`config.mk`:
```
export PLATFORM = ihp-sg13g2
export DESIGN_NAME = div_unit
export DESIGN_NICKNAME = d
export VERILOG_FILES = /design/src/rtl/div_unit.sv
export SDC_FILE = /design/constraint.sdc
export NUM_CORES = 1
export LEC_CHECK = 0
export BUFFER_PORTS_ARGS = -buffer_cell sg13g2_buf_2
export CORE_MARGIN = 20
export CORE_UTILIZATION = 30
export DETAILED_ROUTE_END_ITERATION = 10
export MAX_ROUTING_LAYER = Metal4
export PLACE_DENSITY_LB_ADDON = 0.3
export SLEW_MARGIN = 5
export SYNTH_ARGS = -nofsm -noshare
export SYNTH_HDL_FRONTEND = slang
export SYNTH_SLANG_ARGS = --single-unit
```
`constraint.sdc`:
```
create_clock -name clk -period 6 [get_ports clk]
set_input_delay 0 -clock clk [delete_from_list [all_inputs] [get_ports clk]]
set_output_delay 0 -clock clk [all_outputs]
set_load 0.02 [all_outputs]
```
`src/rtl/div_unit.sv`:
```
// Iterative 32-bit restoring divider for the Execute stage: one quotient bit per cycle,
// with signed operands handled as magnitudes and the signs restored once the result is ready.
module div_unit (
    input  logic        clk,
    input  logic        rst,
    input  logic        start,
    input  logic        signed_div,
    input  logic [31:0] a,
    input  logic [31:0] b,
    input  logic        annul,
    input  logic        stall_ext,
    output logic [63:0] result,
    output logic        ready,
    output logic        div_stall
);

    typedef enum logic [1:0] {
        IDLE,
        BUSY,
        DONE
    } state_t;

    state_t      state;
    state_t      state_next;
    logic [63:0] acc;
    logic [31:0] divisor;
    logic        q_neg;
    logic        r_neg;
    logic [4:0]  count;

    logic [31:0] a_mag;
    logic [31:0] b_mag;
    logic [33:0] trial;
    logic [63:0] acc_step;
    logic [31:0] q_out;
    logic [31:0] r_out;

    // The shifted partial remainder can reach 33 bits, so the trial subtraction
    // works on acc[63:31] and a 34-bit difference whose top bit is the borrow.
    always_comb begin
        a_mag    = (signed_div && a[31]) ? (32'd0 - a) : a;
        b_mag    = (signed_div && b[31]) ? (32'd0 - b) : b;
        trial    = {1'b0, acc[63:31]} - {2'b00, divisor};
        acc_step = trial[33] ? {acc[62:0], 1'b0} : {trial[31:0], acc[30:0], 1'b1};
        q_out    = q_neg ? (32'd0 - acc[31:0]) : acc[31:0];
        r_out    = r_neg ? (32'd0 - acc[63:32]) : acc[63:32];
    end

    always_comb begin
        state_next = state;
        case (state)
            IDLE: if (start) state_next = BUSY;
            BUSY: if (count == 5'd31) state_next = DONE;
            DONE: if (!stall_ext) state_next = IDLE;
            default: state_next = IDLE;
        endcase
        if (annul || rst) state_next = IDLE;
    end

    always_ff @(posedge clk) begin
        if (rst) begin
            state   <= IDLE;
            acc     <= '0;
            divisor <= '0;
            q_neg   <= 1'b0;
            r_neg   <= 1'b0;
            count   <= '0;
        end else begin
            state <= state_next;
            case (state)
                IDLE: begin
                    if (start && !annul) begin
                        acc     <= {32'd0, a_mag};
                        divisor <= b_mag;
                        q_neg   <= signed_div & (a[31] ^ b[31]);
                        r_neg   <= signed_div & a[31];
                        count   <= '0;
                    end
                end
                BUSY: begin
                    if (!annul) begin
                        acc   <= acc_step;
                        count <= count + 5'd1;
                    end
                end
                default: ;
            endcase
        end
    end

    always_comb begin
        result    = rst ? '0 : {r_out, q_out};
        ready     = (state == DONE) && !annul && !rst;
        div_stall = (((state == IDLE) && start) || (state == BUSY)) && !annul && !rst;
    end

endmodule

```
==> results of run 1 <==
-- power breakdown --
| group | switching (W) | internal [W] | total [W] |
|---|---|---|---|
| clock | 0.000227 | 0.000403 | 0.000632 |
| sequential | 0.0000265 | 0.000984 | 0.00101 |
| combinational | 0.000177 | 0.000128 | 0.000305 |
| total | 0.000430 | 0.00152 | 0.00195 |
-- layout make-up --
type                            instances  area [sq um]
Clock buffer                           17         749.3
Clock inverter                          7         38.10
Fill cell                            3727         35750
Inverter                               60         326.6
Multi-Input combinational cell       1075         10750
Sequential cell                       105          5144
Tie cell                              105         762.0
Timing Repair Buffer                  273          2616
-- worst max-delay path: cells and delay by family (launching register included) --
family | cells | cell delay (ns)
buffers and inverters | 5 | 1.72
AO/OA/AOI/OAI | 1 | 0.04
AND/OR/NAND/NOR | 4 | 0.92
flip-flops | 1 | 0.23
-- kinds of logic (layout without fill, tap and decap cells) --
logic type      Yosys count  count (layout)
simple gates            648             648
compound gates          255             255
buf+inv                 190             357
xor+xnor                172             172
flops                   105             105
other cells               1             105
-- state kept, by name (all words and copies together) (netlist names) --
signal   count
acc         64
count        5
q_neg        1
divisor     32
r_neg        1
state        2
-- path summary, 6_finish.rpt --
| path | slack (ns) | startpoint | cells past startpoint | to |
|---|---|---|---|---|
| max reg2reg | 2.95 | state[0] | 10 | divisor[31] |
| max | 2.95 | state[0] | 10 | divisor[31] |
| min reg2reg | 0.31 | state[1] | 1 | state[0] |
| min | 0.01 | a[8] | 5 | acc[8] |
-- per-layer routing --
layer | global-route usage | vias to the layer above
Metal5 | - | -
Metal4 | 0.0006056 | 0
Metal3 | 0.1236 | 157
Metal2 | 0.1690 | 4360
Metal1 | - | 5104
-- through the flow --
| stage | std cells | hold slack [ns] | total power (W) | utilization | instance area (sq um) |
|---|---|---|---|---|---|
| after floorplan | 1475 | 0.1058 | 0.001218 | - | 18020 |
| after global routing | 1642 | 0.005188 | 0.002023 | 0.3631 | 20380 |
| after CTS | 1642 | 0.0007942 | 0.001961 | 0.3631 | 20380 |
| final | 1642 | 0.01324 | 0.001948 | 0.3631 | 20380 |
| after global placement | 1575 | 0.2121 | 0.001305 | 0.3366 | 18890 |
| after detailed placement | 1575 | 0.2126 | 0.001306 | 0.3366 | 18890 |
-- repair_timing --
action / CTS / global route
setup endpoints to repair: 0 / 0
endpoints found under the hold margin: 40 / 0
hold buffers: 43 / 0
-- layout by cell type (no fill, tap or decap), types with 9 or more instances in the layout --
cell type | Yosys | layout
a21o_1 | 16 | 16
a21oi_1 | 75 | 75
a221oi_1 | 36 | 36
a22oi_1 | 16 | 16
and2_1 | 22 | 22
and4_1 | 9 | 9
buf_1 | 103 | 95
buf_16 | 0 | 16
buf_2 | 19 | 135
dfrbpq_1 | 105 | 105
dlygate4sd3_1 | 0 | 43
inv_1 | 60 | 67
nand2_1 | 114 | 114
nand2b_1 | 43 | 43
nand3_1 | 53 | 53
nand4_1 | 25 | 25
nor2_1 | 222 | 222
nor2b_1 | 34 | 34
nor3_1 | 49 | 49
nor4_1 | 19 | 19
o21ai_1 | 112 | 112
or2_1 | 13 | 13
or3_1 | 12 | 12
or4_1 | 12 | 12
tiehi | 1 | 105
xnor2_1 | 85 | 85
xor2_1 | 87 | 87
==> impl_results.md, run 1 <==
- CP dominant cell by count: dlygate4sd3_1
- Crit Path Category: reg2reg
- Final hold vios: 0
- Drt pass-1 iters: 4
- Crit-path slowest cell: nor4_1
- DRC: 0
- Synth cell types: 31
- Crit path DAT: 3.24 ns
- Nets: 1707
- Yosys reg bits: 105
- Row count: 62
- Cells after synthesis: 1371
- Overflow after GRT: 0
- H-tree level count: 4
- Clock skew: 0.01217 ns
- Final wirelength: 43.47 mm
- WL Metal2: 22.46 mm
- Largest family of logic cells by synthesized area: simple AND/OR/NAND/NOR gates
- Dpl ws: 3.421 ns
- Clock Tree Buf Depth: 2
- Sink Count: 105
- Mux cell area share after synthesis: 0
- CTS tree: built
- PwrDens: 95.57 nW/um^2
- Fin crit period: 3.052 ns
- Top Layer Used: Metal4
- DP HPWL: 35.42 mm
- Synth top cells by count: nor2_1, nand2_1, o21ai_1, dfrbpq_1, buf_1
- Max_cap viols: 0
- Post-route ant nets: 0
- Reg clk slew, reported paths: 0.03 ns
- Synth top area share: 0.2979
- Tap Count: 0
- Crit-path max FO: 8
- RSZ-0062 raised after global routing: no
- Largest net degree at the start of global routing: 17
- Antenna cells: 0
- Area share of and/or/nand/nor cells after synthesis: 0.3274
- Syn avg cell area: 12.60 sq um
- Starting Density: 0.3076
- Synth Warn #: 1
- Period utilisation layout: 0.5087
- Startpoint types: flip-flop
- Core box area: 56130 sq um
- Vias in the first global route: 9812
- Post-Syn Area: 17270 sq um
- Failing checks: fanout limit
- Dominant cell type by area after synthesis: dfrbpq_1
- Max IR drop VDD: 6.023 mV
- Area growth, synth to finish: 18.03%
- Wire length on Metal3: 20.13 mm
- Area fraction in compound gates after synthesis: 0.1503
- TritonCTS Buffers: 17
- Routed vias/inst: 5.859
- Max-fanout violation count: 1
- Die area: 78360 sq um
- Leading post-synthesis cells by cell area: dfrbpq_1, nor2_1, xor2_1, xnor2_1, o21ai_1
- Metal4 Wirelength: 882 microns
- Rel. slew slack: 0.7881
- Worst-Skew Late Latency: 0.31 ns
- RePlAce Congestion: 0.6691
- Required @ worst endpoint: 6.19 ns
- Worst Tran Pin Value: 0.5314 ns
- Hold WC Path Type: in2reg
- Drt initial violations: 429
- Initial antenna violation count: 0
- Achievable Freq: 327.6 MHz
- Sequential fraction of the synthesis area: 0.2979
- Post_cts resized: 0
- Clock Root Buffer: buf_8
- Port Buffer Count: 135
- Xor/xnor cell area share of the yosys netlist: 0.1446
- Tot GR Track Use: 0.09980
- Ports: 136
- Post-CTS setup buffers: 0
- LEAKAGE: 2315 nW
- Setup crit end kind: flip-flop
- Die X: 279.9 microns
- Via count of the routed design: 9621
- Share of cells above drive strength 1: 0.09805
- DR WL/cell: 26.47 microns
- Final setup violating endpoints: 0
- Max-slew violations: 0
- Crit path largest cell delay: 0.48 ns
- Prevailing post-synth register cell: dfrbpq_1
- Global-route wire length before repair: 65.82 mm
- TNS Setup: 0 ns
- Final Worst Setup Slack: 2.948 ns
- Status: finished, violations left
- Crit path cell chain: nor4_1 -> buf_1 -> buf_1 -> nand2_1 -> nor3_1 -> dlygate4sd3_1 -> nand3_1 -> dlygate4sd3_1 -> o21ai_1 -> dlygate4sd3_1
- Count leader, synth: nor2_1
- Die Ht: 279.9 microns
Power figures use the tool's default switching activity.
==> inputs of run 2 (changes only) <==
- ABC_AREA: not set -> 1
- clock period: 6 -> 3.05 ns (I/O delays scaled with it)
==> run 2 against run 1 <==
- the flow finishes with violations (fanout limit, setup timing)
- hold slack improved by 0.016 ns
- register-to-register slack got worse by 3.0 ns
- via count rose by 8.2%
- critical path depth rose by 34
- die area fell by 5.6%
- cell area rose by 8.3%
- clock-buffer cell count did not move
- non-clock buffer count rose by 259
==> impl_results.md, run 2 <==
- Die Ht: 272.0 microns (-2.8%)
- Share of cells above drive strength 1: 0.1805 (+0.08244)
- Yosys reg bits: 105 (unchanged)
- Startpoint types: flip-flop
- Clock Tree Buf Depth: 2 (unchanged)
- Prevailing post-synth register cell: dfrbpq_1
- Reg clk slew, reported paths: 0.03 ns (about the same)
- Drt initial violations: 463 (+7.9%)
- Fillers: 3376 (-9.4%)
- Period utilisation layout: 1.100
- Worst reg2reg path depth: 39 (+29)
- Initial antenna violation count: 0 (unchanged)
- Ports: 136 (unchanged)
- Max FFs per register: 64 (unchanged)
- Max-fanout violation count: 1 (unchanged)
- Dominant cell type by area after synthesis: dfrbpq_1
- DR WL/cell: 22.58 microns (-15%)
- PwrDens: 205.4 nW/um^2 (+110%)
- Routed vias/inst: 5.430 (-7.3%)
- Top reg by flops: acc
- Final Worst Setup Slack: -0.3058 ns (-3.254 ns)
- Status: finished, violations left
- RSZ-0062 raised after global routing: yes
- Setup crit end kind: output pin
- Synth top cells by count: a21oi_1, o21ai_1, nand2_1, nor2_1, inv_1
- Crit path largest cell delay: 0.20 ns (-0.28 ns)
- H-tree level count: 4 (unchanged)
- Hold WC Path Type: in2reg
- Failing checks: fanout limit, setup timing
- Most frequent cells in the layout: buf_1, a21oi_1, o21ai_1
- Via count of the routed design: 10410 (+8.2%)
- Overflow after GRT: 0 (unchanged)
- Cells after synthesis: 1344 (-2.0%)
- Fin crit period: 3.356 ns
- Post-route ant nets: 0 (unchanged)
- Area growth, synth to finish: 36.64%
- Crit Path Category: reg2out
- Post-Syn Area: 16150 sq um (-6.5%)
- Cell area after layout: 22070 sq um (+8.3%)
- Port Buffer Count: 135 (unchanged)
- Required @ worst endpoint: 3.05 ns (-3.14 ns)
- Commonest non-fill, non-tap cell in the layout: buf_1
- Tap Count: 0 (unchanged)
- Clock skew: 0.01221 ns (+0.00003770 ns)
- RePlAce Congestion: 0.6619 (-1.1%)
- DP HPWL: 32.06 mm (-9.5%)
- Rel. slew slack: 0.8518 (+0.06369)
- Drt pass-1 iters: 6 (+2)
- Count leader, synth: a21oi_1
- Tot GR Track Use: 0.1051 (+0.005322)
- Final hold vios: 0 (unchanged)
- Die X: 272.0 microns (-2.8%)
- Largest regs: acc (64), divisor (32), count (5)
- LEAKAGE: 2017 nW (-13%)
- WL Metal2: 23.21 mm (+3.3%)
- Synth cell types: 36 (+16%)
- Synth Warn #: 1 (unchanged)
- Sink Count: 105 (unchanged)
- Max_cap viols: 0 (unchanged)
- Hold Path Depth: 5 (unchanged)
- Metal4 Wirelength: 1.346 mm (+53%)
- Power Total: 0.004533 W (+130%)
- Max-slew violations: 0 (unchanged)
- Vias in the first global route: 10340 (+5.4%)
- Crit-path slowest cell: dfrbpq_2
- Core box area: 52580 sq um (-6.3%)
- Final wirelength: 43.30 mm (-0.39%)
- TritonCTS Buffers: 17 (unchanged)
- CP dominant cell by count: nor2_2
- Antenna cells: 0 (unchanged)
- Non-Filler Instances: 1917 (+17%)
- Starting Density: 0.3072 (-0.0004702)
- Achievable Freq: 298.0 MHz
- Syn avg cell area: 12.02 sq um (-4.6%)
- Row count: 60 (-3.2%)
- Worst Tran Pin Value: 0.3717 ns (-0.1597 ns)
- Sequential fraction of the synthesis area: 0.3185 (+0.02061)
- Clock Root Buffer: buf_8
- Global-route wire length before repair: 66.54 mm (+1.1%)
- Dpl cells: 1664 (+5.7%)
- Final setup violating endpoints: 35 (+35)
- Crit-path max FO: 3 (-5)
- Synth top area share: 0.3185 (+0.02061)
- Leading post-synthesis cells by cell area: dfrbpq_1, a21oi_1, o21ai_1, nand2_1, nor2_1
- Nets: 1982 (+16%)
- DRC: 0 (unchanged)
- Max IR drop VDD: 7.425 mV (+23%)
- Worst-Skew Late Latency: 0.30 ns (about the same)
- Final core occ: 0.4197 (+0.05662)
- Worst hold slack: 0.02968 ns (+0.01644 ns)
- CTS tree: built
- Crit path DAT: 3.36 ns (+0.12 ns)
- Area after DPL: 18460 sq um (-2.3%)
- Wire length on Metal3: 18.74 mm (-6.9%)
- Largest net degree at the start of global routing: 17 (unchanged)
- Die area: 74000 sq um (-5.6%)
-- run 2: report_power, final --
part,internal [W],total (W),switching (W)
clock,0.000793,0.00123,0.000434
sequential,0.00198,0.00206,0.0000771
combinational,0.000555,0.00124,0.000688
-- run 2: cell type report --
type | instances | area [sq um] | share of cell area
clock buffer | 17 | 749.3 | 0.03395
clock inverter | 7 | 38.10 | 0.001726
inverter | 149 | 885.4 | 0.04012
multi-input combinational | 1002 | 9562 | 0.4332
sequential | 105 | 5153 | 0.2335
tie | 105 | 762.0 | 0.03453
timing repair buffer | 532 | 4921 | 0.2230
-- run 2: critical path: cells and delay by family (launching register included) --
| kind | cells | cell delay [ns] |
|---|---|---|
| buffers and inverters | 15 | 0.74 |
| and+or+nand+nor | 27 | 1.92 |
| DFF | 1 | 0.20 |
| AOI/OAI and AO/OA | 2 | 0.17 |
-- run 2: kinds of logic (layout without fill, tap and decap cells) --
kind of cell / Yosys count / in the layout / synth area share
XOR/XNOR: 65 / 65 / 0.05842
flip-flops: 105 / 105 / 0.3185
buffers and inverters: 236 / 705 / 0.1119
AND/OR/NAND/NOR: 547 / 547 / 0.2869
other: 1 / 105 / 0.0004493
AO/OA/AOI/OAI: 390 / 390 / 0.2239
-- run 2: stage by stage --
stage          setup WS (ns)  setup TNS (ns)
3_3_place_gp        -0.01382        -0.01466
5_1_grt              -0.6714          -15.33
3_5_place_dp         -0.1227          -2.769
2_1_floorplan         0.2147               0
4_1_cts              -0.2263          -1.897
6_report             -0.3058          -2.816
-- run 2: path summary, 6_finish.rpt --
path,slack (ns),start,end
setup / recovery,-0.31,acc[32],result[63]
hold / removal,0.03,a[20],acc[20]
setup reg to reg,-0.09,acc[33],acc[49]
hold reg to reg,0.31,count[1],count[1]
-- run 2: per-layer routing --
metal,share of wire,global-route usage
Metal4,0.031,0.002513
Metal3,0.43,0.1202
Metal2,0.54,0.1886
Metal5,0,-
-- run 2: repair_timing --
action | in CTS | in global routing
pin swaps | 20 | 53
gates resized for setup | 36 | 98
setup buffers | 174 | 54
setup endpoints to repair | 44 | 62
hold buffers | 58 | 0
hold endpoints to repair | 57 | 0
cloned | 0 | 0
==> inputs of run 3 (changes only) <==
- CELL_PAD_IN_SITES_DETAIL_PLACEMENT: not set -> 2
- CELL_PAD_IN_SITES_GLOBAL_PLACEMENT: not set -> 2
==> run 3 against run 2 <==
- the flow still finishes with violations (fanout limit, setup timing)
- sequential power is essentially flat
- clock power grew 5%
- cell count grew 17%
- combinational power grew 63%
- cell area grew 13%
- total power grew 19%
- critical endpoint unchanged
- clock-buffer cell count is the same
- die area is the same
==> impl_results.md, run 3 (synthesized netlist as in run 2, its figures left out) <==
- DP HPWL: 38.78 mm (+21%)
- TritonCTS Buffers: 17 (unchanged)
- Rel. slew slack: 0.8258 (-0.02595)
- Port Buffer Count: 135 (unchanged)
- Tap Count: 0 (unchanged)
- Wire length on Metal3: 29.57 mm (+58%)
- Status: finished, violations left
- RSZ-0062 raised after global routing: yes
- Crit path DAT: 4.22 ns (+0.86 ns)
- Die area: 74000 sq um (unchanged)
- RePlAce Congestion: 0.6613 (about the same)
- Sink Count: 105 (unchanged)
- Max-slew violations: 0 (unchanged)
- Die X: 272.0 microns (unchanged)
- Overflow after GRT: 0 (unchanged)
- Failing checks: fanout limit, setup timing
- Starting Density: 0.3072 (unchanged)
- Achievable Freq: 237.1 MHz (-20%)
- Startpoint types: flip-flop
- Crit Path Category: reg2out
- Drt pass-1 iters: 5 (-1)
- Final setup violating endpoints: 71 (+100%)
- CP dominant cell by count: nor2_2
- Max FFs per register: 64 (unchanged)
- WL Metal2: 48.15 mm (+110%)
- Die Ht: 272.0 microns (unchanged)
- Drt initial violations: 1156 (+150%)
- DR WL/cell: 40.81 microns (+81%)
- Fin crit period: 4.217 ns (+0.8617 ns)
- H-tree level count: 4 (unchanged)
- Final Worst Setup Slack: -1.167 ns (-0.8617 ns)
- Global route hottest layer: Metal2
- Period utilisation layout: 1.383 (+0.2825)
- Post-route ant nets: 0 (unchanged)
- Hold WC Path Type: in2reg
- Final wirelength: 91.83 mm (+110%)
- Largest regs: acc (64), divisor (32), count (5)
- Nets: 2314 (+17%)
- Most frequent cells in the layout: buf_1, o21ai_1, a21oi_1
- Required @ worst endpoint: 3.05 ns (about the same)
- Setup crit end kind: output pin
- Routed vias/inst: 6.343 (+17%)
- Largest net degree at the start of global routing: 17 (unchanged)
- Metal4 Wirelength: 14.11 mm (+950%)
- Tot GR Track Use: 0.2205 (+0.1154)
- Worst Tran Pin Value: 0.4368 ns (+0.06507 ns)
- Core box area: 52580 sq um (unchanged)
- Global-route wire length before repair: 128.1 mm (+93%)
- Vias in the first global route: 14580 (+41%)
- Ports: 136 (unchanged)
- Non-Filler Instances: 2250 (+17%)
- PwrDens: 215.5 nW/um^2 (+4.9%)
- Worst-Skew Late Latency: 0.32 ns (+0.02 ns)
- Max-fanout violation count: 1 (unchanged)
- Area growth, synth to finish: 54.85%
- GR Util Metal3: 0.1747 (+0.05447)
- Crit-path slowest cell: dfrbpq_2
- Via count of the routed design: 14270 (+37%)
- Row count: 60 (unchanged)
- Grt Metal2 use: 0.4232 (+0.2346)
- Crit path largest cell delay: 0.20 ns (about the same)
- Power Total: 0.005390 W (+19%)
- Top reg by flops: acc
- Clock skew: 0.01088 ns (-0.001332 ns)
- Grt Metal4 use: 0.07585 (+0.07334)
- Final hold vios: 0 (unchanged)
- Crit-path max FO: 3 (unchanged)
- Max IR drop VDD: 4.947 mV (-33%)
- CTS tree: built
- Clock Root Buffer: buf_8
- DRC: 0 (unchanged)
- Commonest non-fill, non-tap cell in the layout: buf_1
- Dpl cells: 1696 (+1.9%)
- Share of cells above drive strength 1: 0.1925 (+0.01204)
- Initial antenna violation count: 1 (+1)
- Max_cap viols: 0 (unchanged)
- LEAKAGE: 1808 nW (-10%)
- Clock Tree Buf Depth: 2 (unchanged)
- Reg clk slew, reported paths: 0.03 ns (about the same)
==> run 3: final timing paths <==
path / endpoint / slack, ns / cells after the start / startpoint
min reg2reg: count[3] / 0.30 / 2 / count[3]
max: result[63] / -1.17 / 45 / acc[32]
min: divisor[1] / 0.02 / 4 / b[1]
max reg2reg: acc[43] / -1.02 / 41 / acc[33]
==> run 3: per-layer routing <==
| layer | share of wire | vias to the layer above |
|---|---|---|
| Metal1 | - | 6214 |
| Metal3 | 0.32 | 1035 |
| Metal5 | 0 | - |
| Metal2 | 0.52 | 7022 |
| Metal4 | 0.15 | 0 |
==> run 3: where the power goes <==
part | internal [W] | switching, W
Clock | 0.000795 | 0.000491
Sequential | 0.00198 | 0.000103
Combinational | 0.000807 | 0.00121
Total | 0.00359 | 0.00180
==> run 3: through the flow <==
stage                     setup slack (ns)  hold slack, ns  area, sq um  utilization  TNS (ns)
after floorplan                     0.2147          0.1076        16910            -         0
after global placement            -0.01949          0.1892        18780       0.3572  -0.08122
after detailed placement           -0.1494          0.1959        18780       0.3572    -3.761
after CTS                          -0.2769        0.001368        24750       0.4707    -6.060
after global routing                -1.488         0.01109        25010       0.4757    -58.63
final                               -1.167         0.02387        25010       0.4757    -39.35
==> run 3: layout make-up <==
| class | instances | area (sq um) |
|---|---|---|
| Clock buffer | 17 | 749.3 |
| Inverter | 149 | 899.9 |
| Tie cell | 105 | 762.0 |
| Fill cell | 3725 | 27570 |
| Timing Repair Buffer | 864 | 7539 |
| Sequential cell | 105 | 5155 |
| Antenna cell | 1 | 5.443 |
| Clock inverter | 7 | 38.10 |
| Multi-Input combinational cell | 1002 | 9863 |
==> run 3: worst max-delay path: cells and delay by family, from the launching register on <==
family	cells	cell delay [ns]
and+or+nand+nor	27	2.44
buffers and inverters	16	1.06
DFF	1	0.20
AOI/OAI and AO/OA	2	0.19
==> run 3: what timing repair did <==
| action | CTS | global route |
|---|---|---|
| hold buffers | 59 | 1 |
| resized for setup | 54 | 173 |
| setup buffers | 546 | 202 |
| hold endpoints to repair | 55 | 1 |
| endpoints found under the setup margin | 46 | 98 |
| pin swaps | 20 | 67 |
